<file path="config.mk">
export PLATFORM = ihp-sg13g2
export DESIGN_NAME = dmem_dma_engine_flat
export DESIGN_NICKNAME = d
export VERILOG_FILES = /design/src/rtl/dmem_dma_if.sv /design/src/rtl/dmem_dma_engine.sv /design/src/flat_wrapper.sv
export SDC_FILE = /design/constraint.sdc
export NUM_CORES = 1
export LEC_CHECK = 0
export BUFFER_PORTS_ARGS = -buffer_cell sg13g2_buf_2
export CAP_MARGIN = 0
export CORE_MARGIN = 18
export CORE_UTILIZATION = 55
export CTS_BUF_LIST = sg13g2_buf_4
export CTS_CLUSTER_DIAMETER = 120
export CTS_CLUSTER_SIZE = 6
export DETAILED_ROUTE_END_ITERATION = 8
export PLACE_DENSITY = 0.83
export SYNTH_ARGS = -nofsm -noshare
export SYNTH_HDL_FRONTEND = slang
export SYNTH_SLANG_ARGS = --single-unit
</file>
<file path="constraint.sdc">
create_clock -name CLK -period 1.9 [get_ports CLK]
set_input_delay 0.19 -clock CLK [delete_from_list [all_inputs] [get_ports CLK]]
set_output_delay 0.19 -clock CLK [all_outputs]
set_load 0.01 [all_outputs]
</file>
<file path="src/rtl/dmem_dma_if.sv">
// ----------------------------------------------------------------------------
// dmem_dma_if
// Bundles the control, status and data-memory signals of the DMA engine.
//   master : engine view  (drives status + memory request, receives control
//            + READ_DATA)
//   slave  : environment view (CPU control path and data memory)
// Signals:
//   START, MODE, ABORT, SRC, DST, LEN, FILL_DATA   control from software
//   BUSY, DONE, ABORTED, WORDS_DONE                status to software
//   MEM_WRITE, ADDRESS, WRITE_DATA                 memory request
//   READ_DATA                                      registered memory read data
// ----------------------------------------------------------------------------
interface dmem_dma_if #(
    parameter int ADDR_BITS     = 8,
    parameter int DATA_WIDTH    = 10,
    parameter int ADDRESS_WIDTH = 10
);
    logic                   START;
    logic                   MODE;
    logic                   ABORT;
    logic [ADDR_BITS-1:0]   SRC;
    logic [ADDR_BITS-1:0]   DST;
    logic [ADDR_BITS:0]     LEN;
    logic [DATA_WIDTH-1:0]  FILL_DATA;
    logic                   BUSY;
    logic                   DONE;
    logic                   ABORTED;
    logic [ADDR_BITS:0]     WORDS_DONE;
    logic                   MEM_WRITE;
    logic [ADDRESS_WIDTH-1:0] ADDRESS;
    logic [DATA_WIDTH-1:0]  WRITE_DATA;
    logic [DATA_WIDTH-1:0]  READ_DATA;

    modport master (
        input  START, MODE, ABORT, SRC, DST, LEN, FILL_DATA, READ_DATA,
        output BUSY, DONE, ABORTED, WORDS_DONE, MEM_WRITE, ADDRESS, WRITE_DATA
    );

    modport slave (
        output START, MODE, ABORT, SRC, DST, LEN, FILL_DATA, READ_DATA,
        input  BUSY, DONE, ABORTED, WORDS_DONE, MEM_WRITE, ADDRESS, WRITE_DATA
    );
endinterface

</file>
<file path="src/rtl/dmem_dma_engine.sv">
// ----------------------------------------------------------------------------
// dmem_dma_engine
// Block copy / block fill initiator for the 256 x 10-bit data memory.
// Software latches SRC/DST/LEN/MODE/FILL_DATA with a START pulse and waits
// for the one-cycle DONE pulse. COPY alternates a read cycle (RD) and a write
// cycle (WR); FILL writes one word per cycle (FILLW). ABORT ends an active
// transfer after the current access.
// Ports:
//   CLK    rising-edge clock
//   RESET  asynchronous, active-high
//   bus    dmem_dma_if.master (control, status and memory signals)
// ----------------------------------------------------------------------------
module dmem_dma_engine #(
    parameter int ADDR_BITS     = 8,
    parameter int DATA_WIDTH    = 10,
    parameter int ADDRESS_WIDTH = 10
) (
    input  logic       CLK,
    input  logic       RESET,
    dmem_dma_if.master bus
);

    localparam int PAD = ADDRESS_WIDTH - ADDR_BITS;
    localparam logic [ADDR_BITS:0] LAST_WORD = 1;

    typedef enum logic [2:0] {
        S_IDLE,
        S_RD,
        S_WR,
        S_FILLW,
        S_FIN
    } state_t;

    state_t                  state;
    logic [ADDR_BITS-1:0]    src_ptr;
    logic [ADDR_BITS-1:0]    dst_ptr;
    logic [ADDR_BITS:0]      remaining;
    logic [DATA_WIDTH-1:0]   wdata_q;
    logic                    busy_q;
    logic                    done_q;
    logic                    aborted_q;
    logic [ADDR_BITS:0]      words_q;
    logic                    mw_q;
    logic [ADDRESS_WIDTH-1:0] addr_q;

    function automatic logic [ADDRESS_WIDTH-1:0] to_addr(input logic [ADDR_BITS-1:0] idx);
        return {{PAD{1'b0}}, idx};
    endfunction

    // Each branch programs the memory request for the cycle being entered,
    // so MEM_WRITE/ADDRESS come straight from flops.
    always_ff @(posedge CLK or posedge RESET) begin
        if (RESET) begin
            state     <= S_IDLE;
            src_ptr   <= '0;
            dst_ptr   <= '0;
            remaining <= '0;
            wdata_q   <= '0;
            busy_q    <= 1'b0;
            done_q    <= 1'b0;
            aborted_q <= 1'b0;
            words_q   <= '0;
            mw_q      <= 1'b0;
            addr_q    <= '0;
        end else begin
            case (state)
                S_IDLE: begin
                    done_q <= 1'b0;
                    if (bus.START) begin
                        src_ptr   <= bus.SRC;
                        dst_ptr   <= bus.DST;
                        remaining <= bus.LEN;
                        words_q   <= '0;
                        aborted_q <= 1'b0;
                        if (bus.LEN == '0) begin
                            state  <= S_FIN;
                            done_q <= 1'b1;
                        end else if (!bus.MODE) begin
                            state   <= S_RD;
                            busy_q  <= 1'b1;
                            mw_q    <= 1'b0;
                            addr_q  <= to_addr(bus.SRC);
                            wdata_q <= '0;
                        end else begin
                            state   <= S_FILLW;
                            busy_q  <= 1'b1;
                            mw_q    <= 1'b1;
                            addr_q  <= to_addr(bus.DST);
                            wdata_q <= bus.FILL_DATA;
                        end
                    end
                end

                S_RD: begin
                    if (bus.ABORT) begin
                        state     <= S_FIN;
                        done_q    <= 1'b1;
                        busy_q    <= 1'b0;
                        aborted_q <= 1'b1;
                        mw_q      <= 1'b0;
                        addr_q    <= '0;
                    end else begin
                        state  <= S_WR;
                        mw_q   <= 1'b1;
                        addr_q <= to_addr(dst_ptr);
                    end
                end

                S_WR: begin
                    src_ptr   <= src_ptr + 1'b1;
                    dst_ptr   <= dst_ptr + 1'b1;
                    remaining <= remaining - 1'b1;
                    words_q   <= words_q + 1'b1;
                    if (bus.ABORT || remaining == LAST_WORD) begin
                        state     <= S_FIN;
                        done_q    <= 1'b1;
                        busy_q    <= 1'b0;
                        aborted_q <= bus.ABORT;
                        mw_q      <= 1'b0;
                        addr_q    <= '0;
                    end else begin
                        state  <= S_RD;
                        mw_q   <= 1'b0;
                        addr_q <= to_addr(src_ptr + 1'b1);
                    end
                end

                S_FILLW: begin
                    dst_ptr   <= dst_ptr + 1'b1;
                    remaining <= remaining - 1'b1;
                    words_q   <= words_q + 1'b1;
                    if (bus.ABORT || remaining == LAST_WORD) begin
                        state     <= S_FIN;
                        done_q    <= 1'b1;
                        busy_q    <= 1'b0;
                        aborted_q <= bus.ABORT;
                        mw_q      <= 1'b0;
                        addr_q    <= '0;
                        wdata_q   <= '0;
                    end else begin
                        addr_q <= to_addr(dst_ptr + 1'b1);
                    end
                end

                S_FIN: begin
                    done_q <= 1'b0;
                    state  <= S_IDLE;
                end

                default: begin
                    state  <= S_IDLE;
                    done_q <= 1'b0;
                    busy_q <= 1'b0;
                    mw_q   <= 1'b0;
                    addr_q <= '0;
                end
            endcase
        end
    end

    assign bus.BUSY       = busy_q;
    assign bus.DONE       = done_q;
    assign bus.ABORTED    = aborted_q;
    assign bus.WORDS_DONE = words_q;
    assign bus.MEM_WRITE  = mw_q;
    assign bus.ADDRESS    = addr_q;
    // Copy writes forward the word fetched in the preceding RD cycle without
    // an extra register stage; wdata_q is zero outside FILL.
    assign bus.WRITE_DATA = (state == S_WR) ? bus.READ_DATA : wdata_q;

endmodule
</file>
<file path="src/flat_wrapper.sv">
// flat-port wrapper written by rule: the top's interface ports become plain ports
module dmem_dma_engine_flat 
#(
    parameter int ADDR_BITS     = 8,
    parameter int DATA_WIDTH    = 10,
    parameter int ADDRESS_WIDTH = 10
)
  (CLK, RESET, bus_START, bus_MODE, bus_ABORT, bus_SRC, bus_DST, bus_LEN, bus_FILL_DATA, bus_READ_DATA, bus_BUSY, bus_DONE, bus_ABORTED, bus_WORDS_DONE, bus_MEM_WRITE, bus_ADDRESS, bus_WRITE_DATA);
  dmem_dma_if #(.ADDR_BITS(ADDR_BITS), .DATA_WIDTH(DATA_WIDTH), .ADDRESS_WIDTH(ADDRESS_WIDTH)) bus_i ();
  input  logic CLK;
  input  logic RESET;
  input wire logic [$bits(bus_i.START)-1:0] bus_START;
  input wire logic [$bits(bus_i.MODE)-1:0] bus_MODE;
  input wire logic [$bits(bus_i.ABORT)-1:0] bus_ABORT;
  input wire logic [$bits(bus_i.SRC)-1:0] bus_SRC;
  input wire logic [$bits(bus_i.DST)-1:0] bus_DST;
  input wire logic [$bits(bus_i.LEN)-1:0] bus_LEN;
  input wire logic [$bits(bus_i.FILL_DATA)-1:0] bus_FILL_DATA;
  input wire logic [$bits(bus_i.READ_DATA)-1:0] bus_READ_DATA;
  output wire logic [$bits(bus_i.BUSY)-1:0] bus_BUSY;
  output wire logic [$bits(bus_i.DONE)-1:0] bus_DONE;
  output wire logic [$bits(bus_i.ABORTED)-1:0] bus_ABORTED;
  output wire logic [$bits(bus_i.WORDS_DONE)-1:0] bus_WORDS_DONE;
  output wire logic [$bits(bus_i.MEM_WRITE)-1:0] bus_MEM_WRITE;
  output wire logic [$bits(bus_i.ADDRESS)-1:0] bus_ADDRESS;
  output wire logic [$bits(bus_i.WRITE_DATA)-1:0] bus_WRITE_DATA;
  assign bus_i.START = bus_START;
  assign bus_i.MODE = bus_MODE;
  assign bus_i.ABORT = bus_ABORT;
  assign bus_i.SRC = bus_SRC;
  assign bus_i.DST = bus_DST;
  assign bus_i.LEN = bus_LEN;
  assign bus_i.FILL_DATA = bus_FILL_DATA;
  assign bus_i.READ_DATA = bus_READ_DATA;
  assign bus_BUSY = bus_i.BUSY;
  assign bus_DONE = bus_i.DONE;
  assign bus_ABORTED = bus_i.ABORTED;
  assign bus_WORDS_DONE = bus_i.WORDS_DONE;
  assign bus_MEM_WRITE = bus_i.MEM_WRITE;
  assign bus_ADDRESS = bus_i.ADDRESS;
  assign bus_WRITE_DATA = bus_i.WRITE_DATA;
  dmem_dma_engine #(.ADDR_BITS(ADDR_BITS), .DATA_WIDTH(DATA_WIDTH), .ADDRESS_WIDTH(ADDRESS_WIDTH)) u_core (.CLK(CLK), .RESET(RESET), .bus(bus_i));
endmodule
</file>
== Word level (Yosys, flattened, before mapping) ==
Cells that the tools add are included.
W data, S select, Z words.

* Add/sub/neg operators: 4
* Reductions and logical operators: 17
* Bitwise logic cells: 1
* $lt $le $gt $ge: 0
* Multiply operators: 0
* Shift operators: 0
* Divide/modulo/power cells: 0
* Multiplexer cells: 46
* Equality and inequality tests: 10

{| class="wikitable"
|+ Operator list
! cell !! number
|-
| $mux W10 || 7
|-
| $pmux W10 S5 || 1
|-
| $mux W8 || 6
|-
| $pmux W9 S2 || 2
|-
| $pmux W8 S2 || 2
|-
| $pmux W10 S2 || 1
|-
| $mux W9 || 2
|-
| $add A8 B1 Y8 const B || 2
|-
| $mux W3 || 5
|-
| $mux W1 || 14
|-
| $pmux W3 S4 || 1
|-
| $reduce_and A4 Y1 || 3
|-
| $add A9 B1 Y9 const B || 1
|-
| $eq A9 B1 Y1 const B || 1
|-
| $logic_not A9 Y1 || 1
|-
| $sub A9 B1 Y9 const B || 1
|-
| $pmux W1 S4 || 2
|-
| $reduce_and A2 Y1 || 4
|-
| $eq A3 B2 Y1 const B || 2
|-
| $ne A2 B2 Y1 const B || 3
|-
| $pmux W1 S3 || 2
|-
| $reduce_bool A2 Y1 || 3
|-
| $reduce_and A5 Y1 || 1
|-
| $ne A2 B1 Y1 const B || 2
|-
| other kinds (9) || 9
|}

* Memories kept: 0
* Input bits: 50
* Bits in read-only memories: 0
* Latch bits: 0
* Bits in writable memories: 0
* Register bits: 61

== Depth between registers and ports, before layout ==
Gate-level depths: netlist of the first run.

* Depth in word-level cells: 4
* Gate-level depth with buffers: 9

== Worst setup path before layout of the first run ==
OpenSTA, ideal clock, no wires.

* Kind: flip-flop to flip-flop
* From: register u_core.remaining[2]
* To: register u_core.wdata_q[0]
* Stages on the path, launching flop included: 7
* Arrival: 1.164 ns
* Slack: 0.614 ns
* Clock period less this slack: 1.286 ns
* Required time: 1.778 ns
* Cells stage by stage: dfrbpq_1 -> or4_1 -> nor4_2 -> nor3_2 -> a221oi_1 -> buf_8 -> mux2_1

* Longest elaborated chain between the ends: 4

{| class="wikitable"
|+ RTL lines
! what !! RTL line !! source
|-
| start, declared || dmem_dma_engine.sv:37 || <nowiki>logic [ADDR_BITS:0] remaining;</nowiki>
|-
| start signal, assigned || dmem_dma_engine.sv:72 || <nowiki>remaining <= bus.LEN;</nowiki>
|-
| start signal, assigned || dmem_dma_engine.sv:112 || <nowiki>remaining <= remaining - 1'b1;</nowiki>
|-
| start signal, assigned || dmem_dma_engine.sv:130 || <nowiki>remaining <= remaining - 1'b1;</nowiki>
|-
| $eq A9 B1 Y1 || dmem_dma_engine.sv:132 || <nowiki>if (bus.ABORT || remaining == LAST_WORD) begin</nowiki>
|-
| $logic_or A1 B1 Y1 || dmem_dma_engine.sv:132 ||
|-
| $ne A2 B1 Y1 (no source line) || n/a ||
|-
| $reduce_and A4 Y1 (no source line) || n/a ||
|-
| end signal, assigned || dmem_dma_engine.sv:89 || <nowiki>wdata_q <= bus.FILL_DATA;</nowiki>
|-
| end, declared || dmem_dma_engine.sv:38 || <nowiki>logic [DATA_WIDTH-1:0] wdata_q;</nowiki>
|}

No other way between the ends.
A chain may end at the register's enable or synchronous reset.

== Worst setup path in the final report of the first run ==
* From: register u_core.state[1]
* To: output bus_WRITE_DATA[1]

* Longest elaborated chain between the ends: 2

{| class="wikitable"
|+ RTL lines
! what !! RTL line !! source
|-
| start, declared || dmem_dma_engine.sv:34 || <nowiki>state_t state;</nowiki>
|-
| start signal, assigned || dmem_dma_engine.sv:54 || <nowiki>state <= S_IDLE;</nowiki>
|-
| start signal, assigned || dmem_dma_engine.sv:76 || <nowiki>state <= S_FIN;</nowiki>
|-
| start signal, assigned || dmem_dma_engine.sv:79 || <nowiki>state <= S_RD;</nowiki>
|-
| $eq A3 B2 Y1 || dmem_dma_engine.sv:169 || <nowiki>assign bus.WRITE_DATA = (state == S_WR) ? bus.READ_DATA : wdata_q;</nowiki>
|-
| $mux W10 || dmem_dma_engine.sv:169 ||
|-
| end, declared || flat_wrapper.sv:26 || <nowiki>output wire logic [$bits(bus_i.WRITE_DATA)-1:0] bus_WRITE_DATA;</nowiki>
|}

No other way between the ends.

==> results of run 1 <==
-- through the flow --
step           utilization [%]  area, um^2  total power [uW]
2_1_floorplan                -        6610              4150
3_3_place_gp              63.1        7280              4640
3_5_place_dp              63.1        7280              4700
4_1_cts                   65.5        7550              5350
5_1_grt                   65.5        7560              5690
6_report                  65.5        7560              5360
-- synthesized netlist by cell type --
library cell	number	area (um^2)
or2_1	7	63.5
inv_1	29	158
buf_8	2	47.2
a221oi_1	11	160
nor2b_2	1	12.7
xnor2_1	9	131
or3_1	3	38.1
xor2_1	6	87.1
buf_1	26	189
nor4_1	2	21.8
a21oi_2	1	14.5
buf_4	1	14.5
nor2_1	34	247
nand2b_2	1	14.5
or4_1	2	29.0
tielo	1	7.26
nand2_1	26	189
nand3_1	13	118
nand4_1	5	54.4
nand2b_1	4	36.3
and3_1	2	25.4
mux2_1	31	562
and2_1	14	127
nand3b_1	5	63.5
nor4_2	2	43.5
nor2_2	1	10.9
nor3_1	15	136
a22oi_1	26	282
and4_1	2	29.0
nor2b_1	3	27.2
buf_2	7	63.5
nor3_2	3	49.0
a21oi_1	23	209
dfrbpq_1	59	2890
o21ai_1	50	454
-- cells in the final DEF, fill, tap and decap left out, types with 15 or more instances in the layout --
master / count
a21oi_1: 23
a22oi_1: 26
buf_1: 31
buf_2: 82
buf_4: 18
dfrbpq_1: 59
inv_1: 34
mux2_1: 31
nand2_1: 26
nor2_1: 34
nor3_1: 15
o21ai_1: 50
-- worst max-delay path: stages, from the launching register on --
cell      delay, ns
dfrbpq_1       0.27
buf_1          0.18
inv_1          0.16
nor2_1         0.21
buf_4          0.20
mux2_1         0.18
buf_2          0.09
-- worst paths after layout --
path	cells after the start	slack, ns	start	to
worst max register to register	6	0.16	u_core.remaining[2]	u_core.wdata_q[4]
min in group asynchronous	2	0.27	RESET	u_core.bus.DONE
worst min register to register	2	0.29	u_core.bus.DONE	u_core.bus.DONE
worst min-delay path	3	0.09	bus_LEN[0]	u_core.remaining[0]
max in group asynchronous	4	1.07	RESET	u_core.remaining[2]
worst max-delay path	6	0.15	u_core.state[1]	bus_WRITE_DATA[1]
-- per-layer routing --
layer,global-route usage [%],wire length [um]
Metal2,24.4,7560
Metal3,13.9,6010
Metal4,0.391,694
Metal5,0,41
-- sequential cells by signal, indices dropped and copies added (netlist names) --
| name | count |
|---|---|
| u_core.src_ptr | 8 |
| u_core.bus.DONE | 1 |
| u_core.state | 3 |
| u_core.dst_ptr | 8 |
| u_core.wdata_q | 10 |
| u_core.bus.BUSY | 1 |
| u_core.remaining | 9 |
| u_core.bus.ADDRESS | 8 |
| u_core.bus.MEM_WRITE | 1 |
| u_core.bus.ABORTED | 1 |
| u_core.bus.WORDS_DONE | 9 |
-- layout make-up --
| class | count | area, um^2 | area share (%) |
|---|---|---|---|
| clock inverter | 5 | 27.2 | 0.360 |
| tie | 2 | 14.5 | 0.192 |
| sequential | 59 | 2890 | 38.3 |
| inverter | 29 | 158 | 2.09 |
| timing repair buffer | 114 | 983 | 13.0 |
| clock buffer | 17 | 247 | 3.27 |
| multi-input combinational | 302 | 3240 | 42.8 |
-- logic make-up after synthesis --
logic type,count (synthesis),synth area share (%)
xor+xnor,15,3.30
other cells,1,0.110
mux,31,8.52
buf+inv,65,7.14
flops,59,43.8
simple gates,145,20.2
compound gates,111,16.9
-- report_power, final --
group	total, uW	switching (uW)	internal, uW
logic	2030	1130	905
registers	2690	301	2390
clock network	636	304	332
==> impl_metrics.csv, run 1 <==
group,metric,value,unit
clock_network,cts_sinks,59,
finish,instances_no_fill,528,
die,start_util,57.3,%
clock_network,cts_buffer_depth,2,
clock_network,clk_pin_slew,0.04,ns
synth,syn-cell-area,6600,um^2
sta,setup-tns-final,0,ns
clock_network,cts_setup_buffers,0,
sta,slew_viol_final,0,
sta,setup_viol,0,
clock_network,cts-htree-levels,4,
routing,drt-pass1-iter-count,5,
placement,hpwl,11.2,mm
synth,avgSynthCellArea,15.5,um^2
routing,routed-via-count,3511,
die,coreArea,11500,um^2
global_routing,grt_pass1_vias,3485,
sta,rsz0062_at_grt,"false",
critical_path,worstPathArrival,1.56,ns
die,io_pins,83,
power,ir_drop,8.47,mV
sta,worstMarginPinSlew,0.426,ns
placement,io_buffers,80,
sta,relSlewSlack,83.0,%
routing,drtAntennaViolNets,0,
finish,antennaDiodeCount,0,
global_routing,antenna_found_initial,0,
routing,post-route-drc-count,0,
clock_network,postCtsResizedCells,0,
die,dieArea,21200,um^2
sta,setup_ws,0.149,ns
clock_network,clk_latency,0.28,ns
synth,ys_ff_latch,59,
clock_network,cts_made_buffers,17,
die,die_y,146,um
global_routing,gr-total-overflow,0,
synth,yosysWarnings,1,
clock_network,cts_tree,"built",
critical_path,startpoint_type,"flop",
sta,min_period_over_period,92.2,%
synth,synth_cell_type_count,35,
routing,drt_iter0_drc,246,
status,violations,"fanout limit",
hold_path,min_path_type,"in2reg",
critical_path,cp-end-kind,"primary output",
sta,timing.hold.ws,0.0886,ns
synth,yosysSeqAreaShare,43.8,%
finish,fin_nets,575,
placement,preCtsSetupSlack,0.139,ns
clock_network,ctsHoldBuffers,0,
status,status,"complete, but fails checks",
global_routing,grt_pass1_wl,22.6,mm
routing,wirelength,14.3,mm
critical_path,cp.required,1.71,ns
critical_path,critical_path_class,"reg2out",
placement,place_inst,506,
sta,max_freq,571,MHz
die,die_x,146,um
finish,fill_cells,618,
clock_network,cts-root-buf,"buf_4",
sta,fin_crit,1.75,ns
finish,areaGrowthSynthToFinish,14.4,%
power,p_leak,0.283,uW
finish,drive_gt1_share,20.6,%
power,power_density,710,nW/um^2
sta,drv_fanout,1,
routing,viasPerCell,6.65,
die,row_count,28,
synth,syn_inst,427,
critical_path,critPathMaxFanout,8,
run,cap_viol_max_count,0,
global_routing,grt_max_degree,17,
routing,wire_per_inst,27.1,um
sta,hold_viol,0,
sta,finClkSkew,0.00650,ns
placement,gp_congestion,0.529,
die,tap_cells,0,
global_routing,grtUsageTotal,9.33,%
(Power assumes the default switching activity.)
==> inputs of run 2 (changes only) <==
Settings changed: GPL_TIMING_DRIVEN set to 0.
Clock period 1.9 ns to 1.8 ns, I/O delays scaled along.
==> run 2 against run 1 <==
  * The flow still finishes with violations (fanout limit)
  * Cell count is 5.9% higher
  * Register-to-register slack worse by 0.07 ns
  * Die area stayed put
  * Hold slack better by 0.0094 ns
  * Sequential cell count stayed put
  * Clock skew hardly changed
  * First-iteration DRC count is 79% higher
  * Sequential share of layout area is 1.5 points lower
  * Sequential power is 3% higher
  * Critical path type is now reg2reg
  * Critical endpoint is now u_core.wdata_q[9]
  * Largest cell class unchanged
  * Largest power group unchanged
  * Highest routed layer is now Metal4
==> impl_metrics.csv, run 2 (synthesis results as in run 1) <==
group,metric,value,unit
die,start_util,57.3,%
sta,relSlewSlack,84.8,%
die,coreArea,11500,um^2
routing,post-route-drc-count,0,
finish,registers.top_by_ff_count,"u_core.wdata_q",
clock_network,cts_sinks,59,
status,status,"complete, but fails checks",
die,tap_cells,0,
global_routing,gr-total-overflow,0,
die,die_y,146,um
finish,largest_reg_flops,10,
run,cap_viol_max_count,0,
clock_network,ctsHoldBuffers,0,
global_routing,grtUsageTotal,10.1,%
placement,io_buffers,77,
routing,drt-pass1-iter-count,4,
die,dieArea,21200,um^2
sta,finClkSkew,0.00654,ns
sta,hold_viol,0,
critical_path,cp.required,1.97,ns
clock_network,clk_pin_slew,0.04,ns
routing,wl_metal3,6.42,mm
hold_path,min_path_type,"in2reg",
sta,slew_viol_final,0,
critical_path,critPathMaxFanout,8,
sta,fin_crit,1.71,ns
clock_network,cts_made_buffers,17,
die,row_count,28,
clock_network,cts-htree-levels,4,
critical_path,worstPathArrival,1.87,ns
critical_path,crit_slowest_cell,"dfrbpq_1",
sta,worstMarginPinSlew,0.380,ns
critical_path,cp_cell_sequence,"or4_1 -> nor4_2 -> nor3_2 -> a221oi_1 -> buf_8 -> buf_1 -> mux2_1",
power,power_density,752,nW/um^2
finish,final_common_cell,"buf_2",
sta,timing.hold.ws,0.0980,ns
placement,gp_congestion,0.518,
routing,drt_iter0_drc,441,
global_routing,antenna_found_initial,0,
sta,setup_ws,0.0930,ns
routing,wirelength,15.3,mm
clock_network,clk_latency,0.29,ns
routing,wl_metal2,7.85,mm
power,ir_drop,14.6,mV
die,io_pins,83,
critical_path,cp-end-kind,"flop",
clock_network,cts_buffer_depth,2,
routing,wire_per_inst,27.3,um
critical_path,startpoint_type,"flop",
routing,wl_metal4,994,um
critical_path,max_stage_delay,0.23,ns
clock_network,cts_tree,"built",
routing,drtAntennaViolNets,0,
finish,antennaDiodeCount,0,
clock_network,cts-root-buf,"buf_4",
routing,viasPerCell,6.46,
finish,fin_nets,606,
die,die_x,146,um
routing,routed-via-count,3611,
critical_path,critical_path_class,"reg2reg",
sta,rsz0062_at_grt,"false",
status,violations,"fanout limit",
finish,areaGrowthSynthToFinish,19.1,%
finish,drive_gt1_share,21.6,%
global_routing,grt_pass1_wl,24.2,mm
finish,stdcell_area,7870,um^2
placement,preCtsSetupSlack,-0.134,ns
placement,placed_area,7540,um^2
global_routing,grt_pass1_vias,3696,
sta,setup_viol,0,
sta,min_period_over_period,94.8,%
power,p_leak,0.274,uW
placement,hpwl,12.1,mm
sta,drv_fanout,1,
finish,most-common-layout-cells,"buf_2 (87), dfrbpq_1 (59), buf_1 (52)",
global_routing,grt_max_degree,17,
finish,final_util,68.2,%
sta,max_freq,586,MHz
-- run 2: cell types whose count changed in the layout (fill, tap and decap cells not counted), sizes merged --
cell  change
buf      +31
-- run 2: through the flow --
stage               total power (uW)  std cells  setup TNS (ns)
floorplan                       4380        428               0
global placement                4990        505           -3.85
detailed placement              5180        536          -0.868
CTS                             5890        559               0
global route                    6280        559               0
finish                          5920        559               0
-- run 2: per-layer routing --
metal   share of wire (%)  global-route usage, %  up-vias
Metal5                  0                      0        -
Metal4                6.5                  0.608        0
Metal1                  -                      -     1806
Metal2                 51                   26.3     1638
Metal3                 42                   15.1      167
-- run 2: what timing repair did --
action,in CTS,in global routing
pin swaps,2,0
gates resized for setup,10,4
setup buffers,2,0
setup endpoints to repair,16,7
-- run 2: report_power, final --
part / internal, uW / total, uW / switching [uW]
logic: 1120 / 2480 / 1360
clock network: 351 / 680 / 329
registers: 2520 / 2760 / 238
total: 3990 / 5920 / 1930
-- run 2: critical path, delay by kind of cell (launching register included) --
kind            cells  cell delay [ns]
compound gates      1             0.17
flops               1             0.23
mux                 1             0.22
simple gates        3             0.63
buf+inv             2             0.35
-- run 2: worst paths after layout --
path,from,end,slack [ns],cells past startpoint
max,u_core.remaining[2],u_core.wdata_q[9],0.09,7
min,bus_LEN[0],u_core.remaining[0],0.1,3
max reg2reg,u_core.remaining[2],u_core.wdata_q[9],0.09,7
min reg2reg,u_core.bus.ADDRESS[5],u_core.bus.ADDRESS[5],0.30,2
max in group asynchronous,RESET,u_core.bus.ABORTED,0.92,5
min in group asynchronous,RESET,u_core.wdata_q[6],0.31,3
-- run 2: layout make-up --
type | instances | area, um^2
fill | 568 | 3660
multi-input combinational | 302 | 3240
sequential | 59 | 2890
timing repair buffer | 110 | 967
buffer | 35 | 323
clock buffer | 17 | 247
inverter | 29 | 163
clock inverter | 5 | 27.2
tie | 2 | 14.5
==> inputs of run 3 (changes only) <==
Settings changed: CORE_UTILIZATION 55 to 57, PLACE_DENSITY 0.83 to 0.85.
==> run 3 against run 2 <==
  * The run still ends with fanout limit unresolved
  * Die area decreased by 2.6%
  * Highest routed layer is now Metal5
  * Setup slack improved by 0.0043 ns
  * Largest power group unchanged
  * Via count increased by 3.3%
  * Cell count increased by 0.72%
  * Count of clock-buffer cells in the layout unchanged
  * Clock skew decreased by 0.0015 ns
  * Total power increased by 0.64%
  * Critical endpoint is now u_core.wdata_q[4]
  * Largest cell class unchanged
==> impl_metrics.csv, run 3 (synthesis results as in run 1) <==
group,metric,value,unit
status,status,"complete, but fails checks",
status,violations,"fanout limit",
critical_path,rr_startpoint,"u_core.remaining[2]",
power,p_leak,0.262,uW
finish,final_util,69.7,%
placement,gp_congestion,0.527,
sta,timing.hold.ws,0.0741,ns
finish,registers.top_by_ff_count,"u_core.wdata_q",
finish,areaGrowthSynthToFinish,19.5,%
placement,preCtsSetupSlack,-0.0572,ns
power,ir_drop,16.3,mV
sta,worstMarginPinSlew,0.400,ns
global_routing,grt_pass1_wl,24.2,mm
critical_path,startpoint_type,"flop",
sta,min_period_over_period,94.6,%
placement,hpwl,12.3,mm
placement,place_inst,537,
sta,max_freq,587,MHz
die,dieArea,20600,um^2
sta,relSlewSlack,84.1,%
critical_path,critPathMaxFanout,8,
routing,wl_metal3,6.48,mm
finish,largest_reg_flops,10,
clock_network,clk_latency,0.29,ns
routing,viasPerCell,6.63,
routing,wl_metal4,1.24,mm
finish,antennaDiodeCount,0,
global_routing,antenna_found_initial,0,
hold_path,min_path_type,"in2reg",
global_routing,grt_pass1_vias,3659,
sta,hold_viol,0,
finish,fill_cells,556,
clock_network,cts_sinks,59,
finish,final_common_cell,"buf_2",
die,coreArea,11300,um^2
finish,instances_no_fill,563,
placement,io_buffers,77,
sta,fin_crit,1.70,ns
routing,routed-via-count,3730,
critical_path,critical_path_class,"reg2reg",
finish,fin_nets,610,
routing,wire_per_inst,27.7,um
run,cap_viol_max_count,0,
die,io_pins,83,
die,die_x,144,um
hold_path,hp-start,"bus_DST[0]",
sta,finClkSkew,0.00500,ns
die,row_count,28,
die,die_y,144,um
sta,setup_viol,0,
critical_path,worstPathArrival,1.87,ns
routing,drt-pass1-iter-count,4,
power,power_density,755,nW/um^2
critical_path,worstSetupStartpoint,"u_core.remaining[2]",
die,tap_cells,0,
global_routing,grt_max_degree,17,
clock_network,clk_pin_slew,0.04,ns
finish,most-common-layout-cells,"buf_2 (84), dfrbpq_1 (59), buf_1 (57)",
sta,drv_fanout,1,
finish,drive_gt1_share,21.3,%
clock_network,cts_buffer_depth,2,
clock_network,cts_made_buffers,17,
finish,seqCellArea,2890,um^2
routing,post-route-drc-count,0,
global_routing,gr-total-overflow,0,
global_routing,grtUsageTotal,10.6,%
sta,setup_ws,0.0973,ns
clock_network,cts-htree-levels,4,
die,start_util,58.3,%
clock_network,ctsHoldBuffers,0,
routing,drtAntennaViolNets,0,
routing,drt_iter0_drc,369,
finish,multi_input_area,3240,um^2
critical_path,cp-end-kind,"flop",
sta,slew_viol_final,0,
clock_network,cts_tree,"built",
routing,wl_metal2,7.85,mm
critical_path,cp.required,1.97,ns
routing,wirelength,15.6,mm
clock_network,cts-root-buf,"buf_4",
power,finalPower,5960,uW
## run 3: where the power goes
part / internal, uW / switching (uW)
Sequential: 2520 / 243
Clock: 351 / 335
Combinational: 1120 / 1390
## run 3: final timing paths
path                       cells after the start  slack (ns)                       end
max                                            7         0.1         u_core.wdata_q[4]
min                                            3        0.07         u_core.dst_ptr[0]
max reg2reg                                    7         0.1         u_core.wdata_q[4]
min reg2reg                                    2        0.30      u_core.bus.MEM_WRITE
max in group asynchronous                      5        1.08  u_core.bus.WORDS_DONE[1]
min in group asynchronous                      4        0.41       u_core.remaining[0]
## run 3: final cells by class
class	instances	share of cell area, %
flip-flops and latches	59	36.6
inverters	29	2.02
clock buffers	17	3.13
plain buffers	35	3.98
clock inverters	5	0.345
tie cells	2	0.184
multi-input cells	302	41.0
repair buffers	114	12.7
## run 3: metrics by stage
stage          setup TNS (ns)  instance area (um^2)
5_1_grt               -0.0129                  7890
2_1_floorplan               0                  6610
4_1_cts                     0                  7840
3_5_place_dp           -0.345                  7540
6_report                    0                  7890
3_3_place_gp            -4.04                  7310
## run 3: layer usage
layer   share of wire, %  global-route usage [%]
Metal5              0.19                       0
Metal4               7.9                   0.590
Metal3                42                    15.2
Metal2                50                    28.0
## run 3: worst max-delay path: stages (launching register included)
cell and delay [ns]:
dfrbpq_1 0.21, or4_1 0.23, nor4_2 0.24, nor3_2 0.17, a221oi_1 0.19, buf_8 0.14, buf_1 0.21, mux2_1 0.21
## run 3: what timing repair did
action | CTS | global route
setup buffers | 0 | 5
resized for setup | 9 | 4
pin swaps | 0 | 2
endpoints found under the setup margin | 8 | 15
